$ cat src/rtl/mfi_pkg.sv
// Shared constants, FSM encoding and iAP2 checksum helper for the MFi
// descriptor RAM reader.
package mfi_pkg;

  localparam int MFI_RAM_DEPTH = 2048;
  localparam int MFI_RAM_AW    = $clog2(MFI_RAM_DEPTH);

  typedef enum logic [1:0] {
    ST_IDLE = 2'd0,
    ST_READ = 2'd1,
    ST_CSUM = 2'd2,
    ST_FIN  = 2'd3
  } mfi_state_e;

  // iAP2 checksum byte: two's complement of the 8-bit running sum.
  function automatic logic [7:0] csum8(input logic [7:0] sum);
    return ~sum + 8'd1;
  endfunction

endpackage

$ cat src/rtl/mfi_msg_reader_if.sv
// Byte stream (valid/ready) from the message reader to the iAP2 framer.
interface mfi_msg_reader_if #(
  parameter int DW = 8
);
  logic          m_valid;
  logic          m_ready;
  logic [DW-1:0] m_data;
  logic          m_last;

  modport master (output m_valid, m_data, m_last, input m_ready);
  modport slave  (input m_valid, m_data, m_last, output m_ready);
endinterface

$ cat src/rtl/mfi_skid_buf.sv
// Two-entry byte+last buffer; the head register drives the output directly,
// the tail catches a beat that arrives while the head is stalled.
module mfi_skid_buf #(
  parameter int DW = 8
) (
  input  logic          clk,
  input  logic          rst,
  input  logic          push,
  input  logic [DW-1:0] push_data,
  input  logic          push_last,
  input  logic          pop,
  output logic [1:0]    occ,
  output logic          out_valid,
  output logic [DW-1:0] out_data,
  output logic          out_last
);

  logic [1:0]    occ_r;
  logic [DW-1:0] head_data_r;
  logic [DW-1:0] tail_data_r;
  logic          head_last_r;
  logic          tail_last_r;

  // Buffer storage and occupancy; the writer never pushes into a full, unpopped buffer.
  always_ff @(posedge clk) begin
    if (rst) begin
      occ_r       <= 2'd0;
      head_data_r <= {DW{1'b0}};
      tail_data_r <= {DW{1'b0}};
      head_last_r <= 1'b0;
      tail_last_r <= 1'b0;
    end else begin
      case ({push, pop})
        2'b10: begin
          if (occ_r == 2'd0) begin
            head_data_r <= push_data;
            head_last_r <= push_last;
          end else begin
            tail_data_r <= push_data;
            tail_last_r <= push_last;
          end
          occ_r <= occ_r + 2'd1;
        end
        2'b01: begin
          head_data_r <= tail_data_r;
          head_last_r <= tail_last_r;
          occ_r       <= occ_r - 2'd1;
        end
        2'b11: begin
          if (occ_r == 2'd1) begin
            head_data_r <= push_data;
            head_last_r <= push_last;
          end else begin
            head_data_r <= tail_data_r;
            head_last_r <= tail_last_r;
            tail_data_r <= push_data;
            tail_last_r <= push_last;
          end
        end
        default: begin
          occ_r <= occ_r;
        end
      endcase
    end
  end

  assign occ       = occ_r;
  assign out_valid = (occ_r != 2'd0);
  assign out_data  = head_data_r;
  assign out_last  = head_last_r;

endmodule

$ cat src/rtl/mfi_msg_reader.sv
// Reads a message from port A of the MFi descriptor RAM and streams it out
// byte by byte, optionally followed by the iAP2 checksum byte.
module mfi_msg_reader
  import mfi_pkg::*;
#(
  parameter int AW = MFI_RAM_AW,
  parameter int DW = 8
) (
  input  logic             clk,
  input  logic             rst,
  input  logic             cmd_valid,
  output logic             cmd_ready,
  input  logic [AW-1:0]    cmd_addr,
  input  logic [AW-1:0]    cmd_len,
  input  logic             cmd_csum,
  output logic             ram_ce,
  output logic             ram_oce,
  output logic [AW-1:0]    ram_ad,
  input  logic [DW-1:0]    ram_dout,
  mfi_msg_reader_if.master m_if,
  output logic             busy,
  output logic             done
);

  localparam logic [AW-1:0] ONE_A = {{(AW-1){1'b0}}, 1'b1};

  mfi_state_e    state_r, state_nx_s;
  logic [AW-1:0] addr_r;
  logic [AW-1:0] issue_rem_r;
  logic          csum_en_r;
  logic [DW-1:0] sum_r;
  logic          in_flight_r;
  logic          in_flight_last_r;
  logic          done_r;

  logic          accept_s;
  logic          issue_s;
  logic          pop_s;
  logic          push_s;
  logic [DW-1:0] push_data_s;
  logic          push_last_s;
  logic          done_set_s;
  logic          drained_s;
  logic [1:0]    occ_s;
  logic [2:0]    level_s;
  logic          buf_valid_s;

  assign cmd_ready = !rst && (state_r == ST_IDLE);
  assign accept_s  = cmd_valid && cmd_ready;
  assign pop_s     = buf_valid_s && m_if.m_ready;
  assign drained_s = (occ_s == 2'd0) || ((occ_s == 2'd1) && pop_s);

  // A read may only be issued if its byte is guaranteed a slot when it returns next cycle.
  assign level_s = {1'b0, occ_s} + {2'b00, in_flight_r} - {2'b00, pop_s};
  assign issue_s = !rst && (state_r == ST_READ) && (issue_rem_r != {AW{1'b0}})
                   && (level_s < 3'd2);

  assign ram_ce  = issue_s;
  assign ram_oce = issue_s;
  assign ram_ad  = addr_r;
  assign busy    = (state_r != ST_IDLE);
  assign done    = done_r;
  assign m_if.m_valid = buf_valid_s;

  // Next-state decode plus buffer push selection.
  always_comb begin
    state_nx_s  = state_r;
    push_s      = 1'b0;
    push_data_s = ram_dout;
    push_last_s = 1'b0;
    done_set_s  = 1'b0;
    case (state_r)
      ST_IDLE: begin
        if (accept_s) begin
          if (cmd_len != {AW{1'b0}}) begin
            state_nx_s = ST_READ;
          end else if (cmd_csum) begin
            state_nx_s = ST_CSUM;
          end else begin
            state_nx_s = ST_FIN;
          end
        end else begin
          state_nx_s = ST_IDLE;
        end
      end
      ST_READ: begin
        if (in_flight_r) begin
          push_s      = 1'b1;
          push_last_s = in_flight_last_r && !csum_en_r;
          if (in_flight_last_r) begin
            state_nx_s = csum_en_r ? ST_CSUM : ST_FIN;
          end else begin
            state_nx_s = ST_READ;
          end
        end else begin
          state_nx_s = ST_READ;
        end
      end
      ST_CSUM: begin
        push_data_s = csum8(sum_r);
        push_last_s = 1'b1;
        if ((occ_s != 2'd2) || pop_s) begin
          push_s     = 1'b1;
          state_nx_s = ST_FIN;
        end else begin
          state_nx_s = ST_CSUM;
        end
      end
      ST_FIN: begin
        if (drained_s) begin
          done_set_s = 1'b1;
          state_nx_s = ST_IDLE;
        end else begin
          state_nx_s = ST_FIN;
        end
      end
      default: begin
        state_nx_s = ST_IDLE;
      end
    endcase
  end

  // State register, command latches, read pipeline and running checksum.
  always_ff @(posedge clk) begin
    if (rst) begin
      state_r          <= ST_IDLE;
      addr_r           <= {AW{1'b0}};
      issue_rem_r      <= {AW{1'b0}};
      csum_en_r        <= 1'b0;
      sum_r            <= {DW{1'b0}};
      in_flight_r      <= 1'b0;
      in_flight_last_r <= 1'b0;
      done_r           <= 1'b0;
    end else begin
      state_r          <= state_nx_s;
      in_flight_r      <= issue_s;
      in_flight_last_r <= issue_s && (issue_rem_r == ONE_A);
      done_r           <= done_set_s;
      if (accept_s) begin
        addr_r      <= cmd_addr;
        issue_rem_r <= cmd_len;
        csum_en_r   <= cmd_csum;
        sum_r       <= {DW{1'b0}};
      end else if (issue_s) begin
        addr_r      <= addr_r + ONE_A;
        issue_rem_r <= issue_rem_r - ONE_A;
      end else begin
        addr_r      <= addr_r;
      end
      if (push_s && (state_r == ST_READ)) begin
        sum_r <= sum_r + ram_dout;
      end else begin
        sum_r <= (accept_s) ? {DW{1'b0}} : sum_r;
      end
    end
  end

  mfi_skid_buf #(.DW(DW)) u_skid (
    .clk       (clk),
    .rst       (rst),
    .push      (push_s),
    .push_data (push_data_s),
    .push_last (push_last_s),
    .pop       (pop_s),
    .occ       (occ_s),
    .out_valid (buf_valid_s),
    .out_data  (m_if.m_data),
    .out_last  (m_if.m_last)
  );

endmodule

$ cat src/flat_wrapper.sv
// flat-port wrapper written by rule: the top's interface ports become plain ports
module mfi_msg_reader_flat import mfi_pkg::*;
#(
  parameter int AW = MFI_RAM_AW,
  parameter int DW = 8
)
  (clk, rst, cmd_valid, cmd_ready, cmd_addr, cmd_len, cmd_csum, ram_ce, ram_oce, ram_ad, ram_dout, busy, done, m_if_m_valid, m_if_m_data, m_if_m_last, m_if_m_ready);
  mfi_msg_reader_if #(.DW(DW)) m_if_i ();
  input  logic clk;
  input  logic rst;
  input  logic cmd_valid;
  output logic cmd_ready;
  input  logic [AW-1:0] cmd_addr;
  input  logic [AW-1:0] cmd_len;
  input  logic cmd_csum;
  output logic ram_ce;
  output logic ram_oce;
  output logic [AW-1:0] ram_ad;
  input  logic [DW-1:0] ram_dout;
  output logic busy;
  output logic done;
  output wire logic [$bits(m_if_i.m_valid)-1:0] m_if_m_valid;
  output wire logic [$bits(m_if_i.m_data)-1:0] m_if_m_data;
  output wire logic [$bits(m_if_i.m_last)-1:0] m_if_m_last;
  input wire logic [$bits(m_if_i.m_ready)-1:0] m_if_m_ready;
  assign m_if_m_valid = m_if_i.m_valid;
  assign m_if_m_data = m_if_i.m_data;
  assign m_if_m_last = m_if_i.m_last;
  assign m_if_i.m_ready = m_if_m_ready;
  mfi_msg_reader #(.AW(AW), .DW(DW)) u_core (.clk(clk), .rst(rst), .cmd_valid(cmd_valid), .cmd_ready(cmd_ready), .cmd_addr(cmd_addr), .cmd_len(cmd_len), .cmd_csum(cmd_csum), .ram_ce(ram_ce), .ram_oce(ram_oce), .ram_ad(ram_ad), .ram_dout(ram_dout), .m_if(m_if_i), .busy(busy), .done(done));
endmodule
$ cat config.mk
export PLATFORM = asap7
export DESIGN_NAME = mfi_msg_reader_flat
export DESIGN_NICKNAME = d
export VERILOG_FILES = /design/src/rtl/mfi_pkg.sv /design/src/rtl/mfi_msg_reader_if.sv /design/src/rtl/mfi_skid_buf.sv /design/src/rtl/mfi_msg_reader.sv /design/src/flat_wrapper.sv
export SDC_FILE = /design/constraint.sdc
export NUM_CORES = 1
export LEC_CHECK = 0
export BUFFER_PORTS_ARGS = -buffer_cell BUFx4_ASAP7_75t_R
export CORE_AREA = 0.8 0.8 9.6 10.7
export CORNER = TC
export CTS_BUF_LIST = BUFx8_ASAP7_75t_R
export CTS_CLUSTER_SIZE = 24
export DETAILED_ROUTE_END_ITERATION = 8
export DIE_AREA = 0 0 10.4 11.5
export PLACE_DENSITY = 0.84
export SLEW_MARGIN = 20
export SYNTH_ARGS = -nofsm -noshare
export SYNTH_HDL_FRONTEND = slang
export SYNTH_SLANG_ARGS = --single-unit
$ cat constraint.sdc
# times in ps, capacitances in fF
create_clock -name clk -period 940 [get_ports clk]
set_input_delay 94 -clock clk [delete_from_list [all_inputs] [get_ports clk]]
set_output_delay 94 -clock clk [all_outputs]
set_load 3 [all_outputs]
==> results of run 1 <==
## how the worst min path moves through the flow
stage                                    from  cells past startpoint                   endpoint
finish                 u_core.u_skid.out_last                      1     u_core.u_skid.out_last
global route        u_core.u_skid.out_data[4]                      1  u_core.u_skid.out_data[4]
CTS                    u_core.u_skid.out_last                      1     u_core.u_skid.out_last
detailed placement     u_core.u_skid.out_last                      1     u_core.u_skid.out_last
global placement    u_core.u_skid.out_data[3]                      1  u_core.u_skid.out_data[3]
floorplan           u_core.u_skid.out_data[0]                      1  u_core.u_skid.out_data[0]
## cell type report
cell class | count | area share (%)
Sequential cell | 56 | 27.5
Tap cell | 72 | 3.54
Timing Repair Buffer | 62 | 10.8
Clock buffer | 5 | 1.48
Multi-Input combinational cell | 292 | 52.1
Inverter | 57 | 4.25
Clock inverter | 3 | 0.295
## synth_stat cells, drive strengths merged, types with 2 or more instances
cell	n
AND2	23
AND3	24
AND4	9
AO21	27
AO22	2
AO221	4
AO32	8
AOI21	7
AOI211	10
BUF	27
DFFHQN	56
INV	57
MAJ	3
NAND2	34
NOR2	14
OA21	31
OA211	29
OAI21	9
OR2	2
OR3	20
OR4	11
OR5	5
XNOR2	14
XOR2	2
## critical path, cell delays in order, from the launching register on
cell and delay [ps]:
DFFHQNx1_ASAP7_75t_R 75, AND4x1_ASAP7_75t_R 49, AND2x2_ASAP7_75t_R 28, AO221x1_ASAP7_75t_R 67, INVx1_ASAP7_75t_R 64, BUFx4_ASAP7_75t_R 52
## registers in the layout (all words and copies together), names as in the netlist, 2 cells and up
| register | cells |
|---|---|
| u_core.u_skid.tail_data_r | 8 |
| u_core.state_r | 2 |
| u_core.u_skid.occ | 2 |
| u_core.issue_rem_r | 11 |
| u_core.ram_ad | 11 |
| u_core.sum_r | 8 |
| u_core.u_skid.out_data | 8 |
## power breakdown
group	switching, uW	total (uW)	internal (uW)
clock	22.9	42.0	19.2
sequential	3.67	78.3	74.6
combinational	14.7	31.5	16.7
## layer usage
metal  global-route usage [%]  up-vias
M1                          -     1594
M2                       21.7     2105
M3                       21.5      236
M4                       2.61       34
M5                       2.33        0
M6                          0        0
M7                          0        -
## cell usage in the layout (no fill, tap or decap)
cell                  instances
OA31x2_ASAP7_75t_R            1
AND4x1_ASAP7_75t_R            9
FAx1_ASAP7_75t_R              1
AO21x1_ASAP7_75t_R           27
AOI211x1_ASAP7_75t_R         10
NOR2x1_ASAP7_75t_R           14
XNOR2x1_ASAP7_75t_R           1
DFFHQNx1_ASAP7_75t_R         56
OA21x2_ASAP7_75t_R           31
INVx1_ASAP7_75t_R            56
INVx3_ASAP7_75t_R             1
AO222x2_ASAP7_75t_R           1
AND3x2_ASAP7_75t_R            1
MAJx2_ASAP7_75t_R             3
AND3x1_ASAP7_75t_R           23
BUFx4_ASAP7_75t_R            60
AO32x1_ASAP7_75t_R            8
OR4x1_ASAP7_75t_R            11
XOR2x2_ASAP7_75t_R            2
BUFx8_ASAP7_75t_R             5
AO221x1_ASAP7_75t_R           4
AOI21x1_ASAP7_75t_R           7
OR3x1_ASAP7_75t_R            20
AND2x2_ASAP7_75t_R           23
OAI21x1_ASAP7_75t_R           9
NAND2x1_ASAP7_75t_R          34
AO22x1_ASAP7_75t_R            2
BUFx6f_ASAP7_75t_R            2
AND5x1_ASAP7_75t_R            1
OR2x2_ASAP7_75t_R             2
OA211x2_ASAP7_75t_R          29
OR5x1_ASAP7_75t_R             5
INVx2_ASAP7_75t_R             3
XNOR2x2_ASAP7_75t_R          13
## stage by stage
step	utilization, %	hold slack, ps	total power [uW]
3_5_place_dp	68.1	58.3	112
6_report	69.7	57.8	152
4_1_cts	69.4	58.7	152
2_1_floorplan	-	56.4	104
5_1_grt	69.7	60.2	156
3_3_place_gp	68.1	58.1	112
## logic make-up after synthesis
kind of cell	after synthesis	share of synthesized area, %
buffers and inverters	84	9.38
AOI/OAI and AO/OA	129	28.2
DFF	56	31.4
adders and majority gates	4	1.15
xor gates and xnor gates	16	4.96
and+or+nand+nor	143	24.9
==> summary.md, run 1 <==
| Metric | Value |
|---|---|
| Outcome | finished clean |
| Share of layout cells above drive strength 1 | 37.3% |
| Sequential area share after synthesis | 31.4% |
| Worst min path class | flip-flop to flip-flop |
| Highest net fanout along the worst path | 14 |
| # clock sinks | 56 |
| Average wire per standard cell | between 1.5 and 2 um |
| Clock-pin slew on the worst setup and hold paths | 20 ps |
| Relative slew slack | 53.2% |
| Unrepaired setup endpoints after global routing | no |
| Kind of capture point of the worst setup path | output port |
| Startpoint type of the worst setup path | flip-flop |
| Worst-case setup margin in the final layout | 457 ps |
| Flip-flop and latch count after synthesis | 56 |
| Number of buffers added to fix hold violations after cts | 0 |
| Routability cong. | ~0.55 |
| Count of different cell masters after synthesis | 34 |
| Setup fix buffers added after clock tree synthesis | 0 |
| Die boundary width | 10.4 um |
| Critical Path AT | 389 ps |
| Storage cell area | 16.3 um2 |
| CTS tree | done |
| IR Drop Worst-Case VDD | 892 uV |
| Achievable Freq | 2070 MHz |
| Total global routing track utilization | 9.95% |
| Vertical die dimension | 11.5 um |
| Final worst-path cycle share | 51.3% |
| Via count | 3,969 |
| Share of synthesized registers carrying an async set or reset | 0% |
| Endpoint of the worst setup timing path | ram_ce |
| Syn Nets | 468 |
| DRT Wirelength | 971 um |
| Final Hold Viols | 0 |
| Critical path class | flip-flop to output port |
| Biggest area consumer among synthesized cells | DFFHQNx1_ASAP7_75t_R |
| Number of top-level design ports | 61 |
| Launch point of the critical path | u_core.issue_rem_r[2] |
| Cell count of the worst reg-to-reg path | 8 |
| Length of routed M4 wiring | between 80 and 90 um |
| Slew Viols, Final | 0 |
| Number of violations reported at the end of detailed-routing iteration 0 | between 70 and 80 |
| Final non-filler cell area | 59.3 um2 |
| Placeable core region | 85.0 um2 |
| Detailed-route DRC error count | 0 |
| Pin count of the biggest net entering global routing | 38 |
| Maximum level of the CTS H-tree | 2 |
| Mean cell area of the mapped netlist | 0.121 um2 |
| Standard-cell row count | 36 |
| Top sig layer | M5 |
| Required time of the critical path | roughly 850 ps |
| Netlist area before placement | 52.1 um2 |
| Via count of the first global-routing pass | roughly 3,700 |
| Fin nets | 510 |
| Worst clock skew | 4.14 ps |
| Number of antenna repair diodes | 0 |
| Post-CTS resize count | 0 |
| Final std cells w/o fill | approximately 550 |
| Syn Inst Count | 432 |
| HPWL after detailed placement | 716 um |
| Worst-case setup slack after placement | 477 ps |
| Multi-input gate area in the final layout | 30.9 um2 |
| Input/output buffers | 60 |
| Setup violations, final | 0 |
| Max-capacitance violation count | 0 |
| Warnings, synthesis | 1 |
| Synth area leaders | DFFHQNx1_ASAP7_75t_R 31%, OA211x2_ASAP7_75t_R 6.5%, OA21x2_ASAP7_75t_R 6.1%, NAND2x1_ASAP7_75t_R 5.7%, INVx1_ASAP7_75t_R 4.6% |
| Launch instance of the worst register-to-register path | u_core.u_skid.occ[1] |
| Time the worst path needs with I/O delays and setup | just under 500 ps |
| Routed M2 length | 360 um |
| Max Root-Sink Buffers | 2 |
| Antenna violation net count after detailed routing | 0 |
| Die ar. | 120 um2 |
| Placed Cells incl. Taps | 537 |
| Cell at the root of the clock tree | BUFx8_ASAP7_75t_R |
| M3 wire len | 500 um |
| Total Negative Setup Slacks | 0 ps |
| Drt via density | 7.26 |
| Pin slew with the least headroom to its limit | 150 ps |
| Placed Instance Area | 57.9 um2 |
| Worst R2R End | u_core.issue_rem_r[7] |
| Number of filler cells placed in the layout | roughly 450 |
| Cts bufs inserted | 5 |
| Static Leak | 0.0579 uW |
| Pwr Density | about 2600 nW/um2 |
| Number of search-and-repair iterations in the first detailed-routing pass | 3 |
| Most used flip-flop cell after synthesis | DFFHQNx1_ASAP7_75t_R |
| First-pass GRT wire length | 1630 um |
| R2r setup slk | 516 ps |
| Share of the synthesized area in the top cell type | a little under a third |
| Clock latency on the worst-skew pair | about 50 ps |
| Residual overflow from global routing | 0 |
| Area Overhead vs Synth | 13.8% |
| Initial cell density of the core | 61.2% |
(Power assumes the default switching activity.)
==> run 2, diff against run 1 <==
ABC_AREA = 1   (was not set)
CORE_AREA = 0.8 0.8 10.4 11.6   (was 0.8 0.8 9.6 10.7)
DIE_AREA = 0 0 11.2 12.4   (was 0 0 10.4 11.5)
PLACE_DENSITY = 0.8   (was 0.84)
clock period = 490 ps   (was 940 ps; I/O delays follow)
==> run 2 against run 1 <==
Synthesized cell count rose by 19%. Final area rose by 15%. Register-to-register slack got worse by 380 ps. Sequential share of layout area fell by 3.5 points. Total power rose by 130%. Largest power group unchanged. Final cell count rose by 18%. Critical endpoint unchanged.
==> summary.md, run 2 <==
| Metric | Value |
|---|---|
| Worst hold path endpoint | u_core.ram_ad[7] |
| Syn Nets | around 550 |
| Via count of the first global-routing pass | 4,259 |
| Post-CTS resize count | 0 |
| Count of different cell masters after synthesis | 32 |
| Achievable Freq | 2820 MHz |
| Average wire per standard cell | 1.60 um |
| Die ar. | approximately 140 um2 |
| Number of buffers added to fix hold violations after cts | 0 |
| Relative slew slack | between 50% and 60% |
| Final std cells w/o fill | 643 |
| Time the worst path needs with I/O delays and setup | 355 ps |
| Sequential area share after synthesis | around 27% |
| Worst R2R End | u_core.ram_ad[2] |
| Number of violations reported at the end of detailed-routing iteration 0 | 84 |
| Share of the synthesized area in the top cell type | 27.5% |
| Number of top-level design ports | 61 |
| DRT Wirelength | 1030 um |
| CTS tree | done |
| Placeable core region | ~100 um2 |
| Drt via density | 6.51 |
| Commonest non-fill, non-tap cells in the layout | 77 x INVx1_ASAP7_75t_R, 69 x AOI21x1_ASAP7_75t_R, 61 x NAND2x1_ASAP7_75t_R |
| Required time of the critical path | 441 ps |
| Standard-cell row count | 39 |
| Die boundary width | 11.2 um |
| Most common cell after layout, fill and taps aside | INVx1_ASAP7_75t_R |
| Final worst-path cycle share | roughly 72% |
| Most numerous cell types in the synthesized netlist | 77 x INVx1_ASAP7_75t_R, 69 x AOI21x1_ASAP7_75t_R, 61 x NAND2x1_ASAP7_75t_R |
| Antenna violation net count after detailed routing | 0 |
| Syn Inst Count | 512 |
| Initial cell density of the core | 59.0% |
| Residual overflow from global routing | 0 |
| Cts bufs inserted | 5 |
| Most used flip-flop cell after synthesis | DFFHQNx1_ASAP7_75t_R |
| Min-delay src | cmd_addr[7] |
| Launch instance of the worst register-to-register path | u_core.state_r[0] |
| Fin nets | 600 |
| Netlist area before placement | 59.4 um2 |
| Final Hold Viols | 0 |
| Placed Cells incl. Taps | 635 |
| Startpoint type of the worst setup path | flip-flop |
| Final non-filler cell area | 68.0 um2 |
| HPWL after detailed placement | 825 um |
| # clock sinks | 56 |
| Cell count of the worst reg-to-reg path | 7 |
| Worst clock skew | 3.11 ps |
| Worst-case setup margin in the final layout | 135 ps |
| Highest net fanout along the worst path | 7 |
| Unrepaired setup endpoints after global routing | no |
| IR Drop Worst-Case VDD | 2190 uV |
| Vertical die dimension | 12.4 um |
| Warnings, synthesis | 1 |
| Area Overhead vs Synth | 14.5% |
| Share of layout cells above drive strength 1 | between 20% and 30% |
| Total global routing track utilization | 9.86% |
| Outcome | finished clean |
| Final Total Pwr | 346 uW |
| Worst-case setup slack after placement | roughly 140 ps |
| Kind of capture point of the worst setup path | output port |
| Critical Path AT | just over 300 ps |
| First-pass GRT wire length | 1800 um |
| Biggest area consumer among synthesized cells | DFFHQNx1_ASAP7_75t_R |
| Cell at the root of the clock tree | BUFx8_ASAP7_75t_R |
| R2r setup slk | 136 ps |
| Via count | between 4,000 and 5,000 |
| Max Root-Sink Buffers | 2 |
| Detailed-route DRC error count | 0 |
| Setup violations, final | 0 |
| Clock-pin slew on the worst setup and hold paths | 20 ps |
| Critical path class | flip-flop to output port |
| Routability cong. | 0.562 |
| Worst min path class | input pin to flip-flop |
| Max-capacitance violation count | 0 |
| Flip-flop and latch count after synthesis | 56 |
| Static Leak | 0.0615 uW |
| Setup fix buffers added after clock tree synthesis | 0 |
| Share of synthesized registers carrying an async set or reset | 0% |
| M3 wire len | about 540 um |
| Hold Path Depth | 3 |
| Synth area leaders | DFFHQNx1_ASAP7_75t_R 27%, AOI21x1_ASAP7_75t_R 14%, NAND2x1_ASAP7_75t_R 9.0%, OAI21x1_ASAP7_75t_R 6.3%, NOR2x1_ASAP7_75t_R 5.9% |
| Slew Viols, Final | 0 |
| Most used standard cell by instance count after synthesis | INVx1_ASAP7_75t_R |
| Total Negative Setup Slacks | 0 ps |
| Placed Instance Area | 66.7 um2 |
| Number of search-and-repair iterations in the first detailed-routing pass | 3 |
| Pin slew with the least headroom to its limit | 155 ps |
| Routed M2 length | 378 um |
| Pwr Density | ~5100 nW/um2 |
| Maximum level of the CTS H-tree | 2 |
| Number of filler cells placed in the layout | 555 |
| Length of routed M4 wiring | about 94 um |
| Pin count of the biggest net entering global routing | 28 |
| Input/output buffers | 60 |
| Clock latency on the worst-skew pair | between 50 and 60 ps |
| Number of antenna repair diodes | 0 |
| Mean cell area of the mapped netlist | between 0.1 and 0.15 um2 |
## run 2: final cells by class
class | instances | area, um2 | share of cell area (%)
Multi-Input combinational cell | 352 | 37.7 | 55.4
Sequential cell | 56 | 16.3 | 24.0
Timing Repair Buffer | 64 | 6.53 | 9.60
Clock buffer | 7 | 1.22 | 1.80
Inverter | 85 | 3.92 | 5.77
Tap cell | 78 | 2.27 | 3.34
Clock inverter | 1 | 0.0729 | 0.107
## run 2: critical path, cell delays in order (launching register included)
cell	delay (ps)
DFFHQNx1_ASAP7_75t_R	67
NAND2x1_ASAP7_75t_R	29
NOR2x1_ASAP7_75t_R	35
NAND3x1_ASAP7_75t_R	32
NAND2x2_ASAP7_75t_R	24
INVx2_ASAP7_75t_R	29
BUFx4_ASAP7_75t_R	36
## run 2: per-layer routing
metal  part of all wire, %  global-route usage, %  up-vias
M3                      52                   21.7      191
M1                       -                      -     1760
M2                      37                   20.8     2211
M6                       0                      0        0
M4                     9.1                   3.11       25
M7                       0                      0        -
M5                     1.8                   2.15        0
## run 2: worst max path at each step
stage                          startpoint                         to  slack [ps]  cells after the start
floorplan               u_core.state_r[0]  u_core.u_skid.out_data[7]         197                      9
global placement        u_core.state_r[0]           u_core.ram_ad[2]         141                      7
detailed placement      u_core.state_r[0]           u_core.ram_ad[2]         137                      7
CTS                 u_core.issue_rem_r[1]                     ram_ce         136                      6
global route            u_core.state_r[0]           u_core.ram_ad[2]         122                      8
finish              u_core.issue_rem_r[1]                     ram_ce         135                      6
## run 2: cells by family after synthesis
group | after synthesis | share of synthesized area (%)
adder cells (fa/ha/maj) | 1 | 0.344
flip-flops | 56 | 27.5
AND/OR/NAND/NOR | 162 | 26.0
XOR/XNOR | 16 | 4.32
AO/OA/AOI/OAI | 173 | 32.8
buffers and inverters | 104 | 9.13
## run 2: per-stage QoR
stage | hold slack (ps) | utilization [%]
detailed placement | 52.7 | 66.3
global route | 25.2 | 67.6
CTS | 25.0 | 67.6
finish | 27.1 | 67.6
floorplan | 50.8 | -
global placement | 52.0 | 66.3
## run 2: power breakdown
part           switching (uW)  internal (uW)
registers                7.56            146
logic                    55.4           43.0
clock network            45.3           49.5
total                     108            238
==> run 3, diff against run 2 <==
ABC_AREA = 0   (was 1)
CORE_AREA = 0.8 0.8 9.9 11   (was 0.8 0.8 10.4 11.6)
DIE_AREA = 0 0 10.7 11.8   (was 0 0 11.2 12.4)
PLACE_DENSITY = 0.79   (was 0.8)
clock period = 340 ps   (was 490 ps; I/O delays follow)
==> run 3 against run 2 <==
Sequential share of layout area is 2.3 points higher. Final cell count fell by 10%. Critical path type unchanged. Critical endpoint is now ram_oce. Largest power group unchanged. Worst hold slack worse by 16 ps. Non-clock buffer count rose by 28. Global-route usage grew 0.34 points. Die area fell by 9.1%. Largest cell class unchanged.
==> summary.md, run 3 (same netlist as run 1, synthesis figures left out) <==
| Metric | Value |
|---|---|
| Routed M2 length | just under 400 um |
| Commonest non-fill, non-tap cells in the layout | 60 x BUFx4_ASAP7_75t_R, 56 x DFFHQNx1_ASAP7_75t_R, 55 x INVx1_ASAP7_75t_R |
| Standard-cell row count | 37 |
| Cell at the root of the clock tree | BUFx8_ASAP7_75t_R |
| Average wire per standard cell | 1.76 um |
| Smallest hold slack | between 10 and 15 ps |
| HPWL after detailed placement | between 700 and 800 um |
| Slew Viols, Final | 0 |
| Placeable core region | ~91 um2 |
| Setup fix buffers added after clock tree synthesis | 0 |
| Via count of the first global-routing pass | 3,860 |
| Length of routed M4 wiring | 92 um |
| Outcome | finished clean |
| Unrepaired setup endpoints after global routing | no |
| Number of antenna repair diodes | 0 |
| M3 wire len | 507 um |
| Achievable Freq | 3030 MHz |
| Startpoint type of the worst setup path | flip-flop |
| Pin slew with the least headroom to its limit | approximately 85 ps |
| Worst-case setup margin in the final layout | 9.93 ps |
| Multi-input gate area in the final layout | a little over 30 um2 |
| CTS tree | done |
| Total global routing track utilization | 10.2% |
| Placed Cells incl. Taps | around 570 |
| Static Leak | 0.0637 uW |
| R2r setup slk | 22 ps |
| Drt via density | ~7.0 |
| Critical Path AT | 296 ps |
| Final worst-path cycle share | 97.1% |
| Worst-case setup slack after placement | 12.4 ps |
| Clock-pin slew on the worst setup and hold paths | between 15 and 20 ps |
| Number of violations reported at the end of detailed-routing iteration 0 | 119 |
| Pin count of the biggest net entering global routing | 26 |
| Time the worst path needs with I/O delays and setup | ~330 ps |
| Clock latency on the worst-skew pair | 50 ps |
| Die ar. | approximately 130 um2 |
| # clock sinks | 56 |
| Detailed-route DRC error count | 0 |
| Kind of capture point of the worst setup path | output port |
| Worst min path class | input pin to flip-flop |
| Max-capacitance violation count | 0 |
| Initial cell density of the core | 57.5% |
| Share of layout cells above drive strength 1 | 41.4% |
| First-pass GRT wire length | 1680 um |
| Number of search-and-repair iterations in the first detailed-routing pass | 4 |
| Final Hold Viols | 0 |
| Number of filler cells placed in the layout | 463 |
| Via count | 4,079 |
| Cts bufs inserted | 5 |
| Max Root-Sink Buffers | 2 |
| Relative slew slack | 73.3% |
| IR Drop Worst-Case VDD | 2560 uV |
| Routability cong. | around 0.54 |
| Die boundary width | between 10 and 15 um |
| Area Overhead vs Synth | 19.3% |
| Final std cells w/o fill | approximately 580 |
| Number of top-level design ports | 61 |
| Highest net fanout along the worst path | 8 |
| Input/output buffers | 60 |
| Residual overflow from global routing | 0 |
| Required time of the critical path | 306 ps |
| Fin nets | 540 |
| Critical path class | flip-flop to output port |
| Antenna violation net count after detailed routing | 0 |
| Utilization after layout | 68.5% |
| DRT Wirelength | 1020 um |
| Worst clock skew | 2.76 ps |
| Pwr Density | 7030 nW/um2 |
| Storage cell area | 16.3 um2 |
| Vertical die dimension | 11.8 um |
| Maximum level of the CTS H-tree | 2 |
| Most common cell after layout, fill and taps aside | BUFx4_ASAP7_75t_R |
| Setup violations, final | 0 |
| Total Negative Setup Slacks | 0 ps |
run 3: changes by cell type in the layout (fill, tap and decap cells not counted), moves of 9 or more:
cell / before / now
OA211x2_ASAP7_75t_R: 0 / 29
NAND2x1_ASAP7_75t_R: 61 / 34
INVx1_ASAP7_75t_R: 77 / 55
NOR2x1_ASAP7_75t_R: 40 / 14
OAI21x1_ASAP7_75t_R: 32 / 9
AND2x2_ASAP7_75t_R: 14 / 23
AOI21x1_ASAP7_75t_R: 69 / 7
BUFx3_ASAP7_75t_R: 3 / 30
OR3x1_ASAP7_75t_R: 7 / 20
AND3x1_ASAP7_75t_R: 11 / 23
run 3: area by class of cell:
class                   count  area share, %
well taps                  74           3.47
multi-input cells         292           49.7
clock buffers               6           1.69
inverters                  57           4.08
flip-flops and latches     56           26.3
repair buffers             92           14.6
clock inverters             2          0.211
run 3: critical path, stage by stage, from the launching register on:
cell                  delay, ps
DFFHQNx1_ASAP7_75t_R         56
AND4x1_ASAP7_75t_R           43
AND2x2_ASAP7_75t_R           28
AO221x2_ASAP7_75t_R          39
INVx2_ASAP7_75t_R            21
BUFx3_ASAP7_75t_R            27
BUFx4_ASAP7_75t_R            29
run 3: routing by layer:
layer / vias to the layer above / track usage, % / part of all wire, %
M1: 1654 / - / -
M2: 2153 / 23.4 / 38
M4: 44 / 2.67 / 9.0
M3: 228 / 20.8 / 50
M7: - / 0 / 0
M6: 0 / 0 / 0
M5: 0 / 2.84 / 3.2
run 3: worst paths after layout:
kind,startpoint,end,cells after the start
setup reg to reg,u_core.sum_r[0],u_core.sum_r[6],9
setup / recovery,u_core.issue_rem_r[2],ram_oce,6
hold reg to reg,u_core.u_skid.out_data[3],u_core.u_skid.out_data[3],1
hold / removal,cmd_addr[9],u_core.ram_ad[9],2
run 3: what timing repair did:
action	4_1_cts	5_1_grt
hold buffers	0	0
resized for setup	1	1
setup endpoints to repair	1	1
run 3: stage by stage:
stage / cell area [um2] / power (uW)
2_1_floorplan: 52.1 / 286
3_3_place_gp: 60.9 / 316
3_5_place_dp: 60.9 / 317
4_1_cts: 62.1 / 438
5_1_grt: 62.1 / 448
6_report: 62.1 / 437
run 3: where the power goes:
part / leakage (uW) / switching, uW / internal, uW / total, uW
clock: 0.00156 / 64.4 / 62.3 / 127
combinational: 0.0497 / 45.3 / 51.4 / 96.7
sequential: 0.0124 / 6.91 / 207 / 213
total: 0.0637 / 117 / 320 / 437
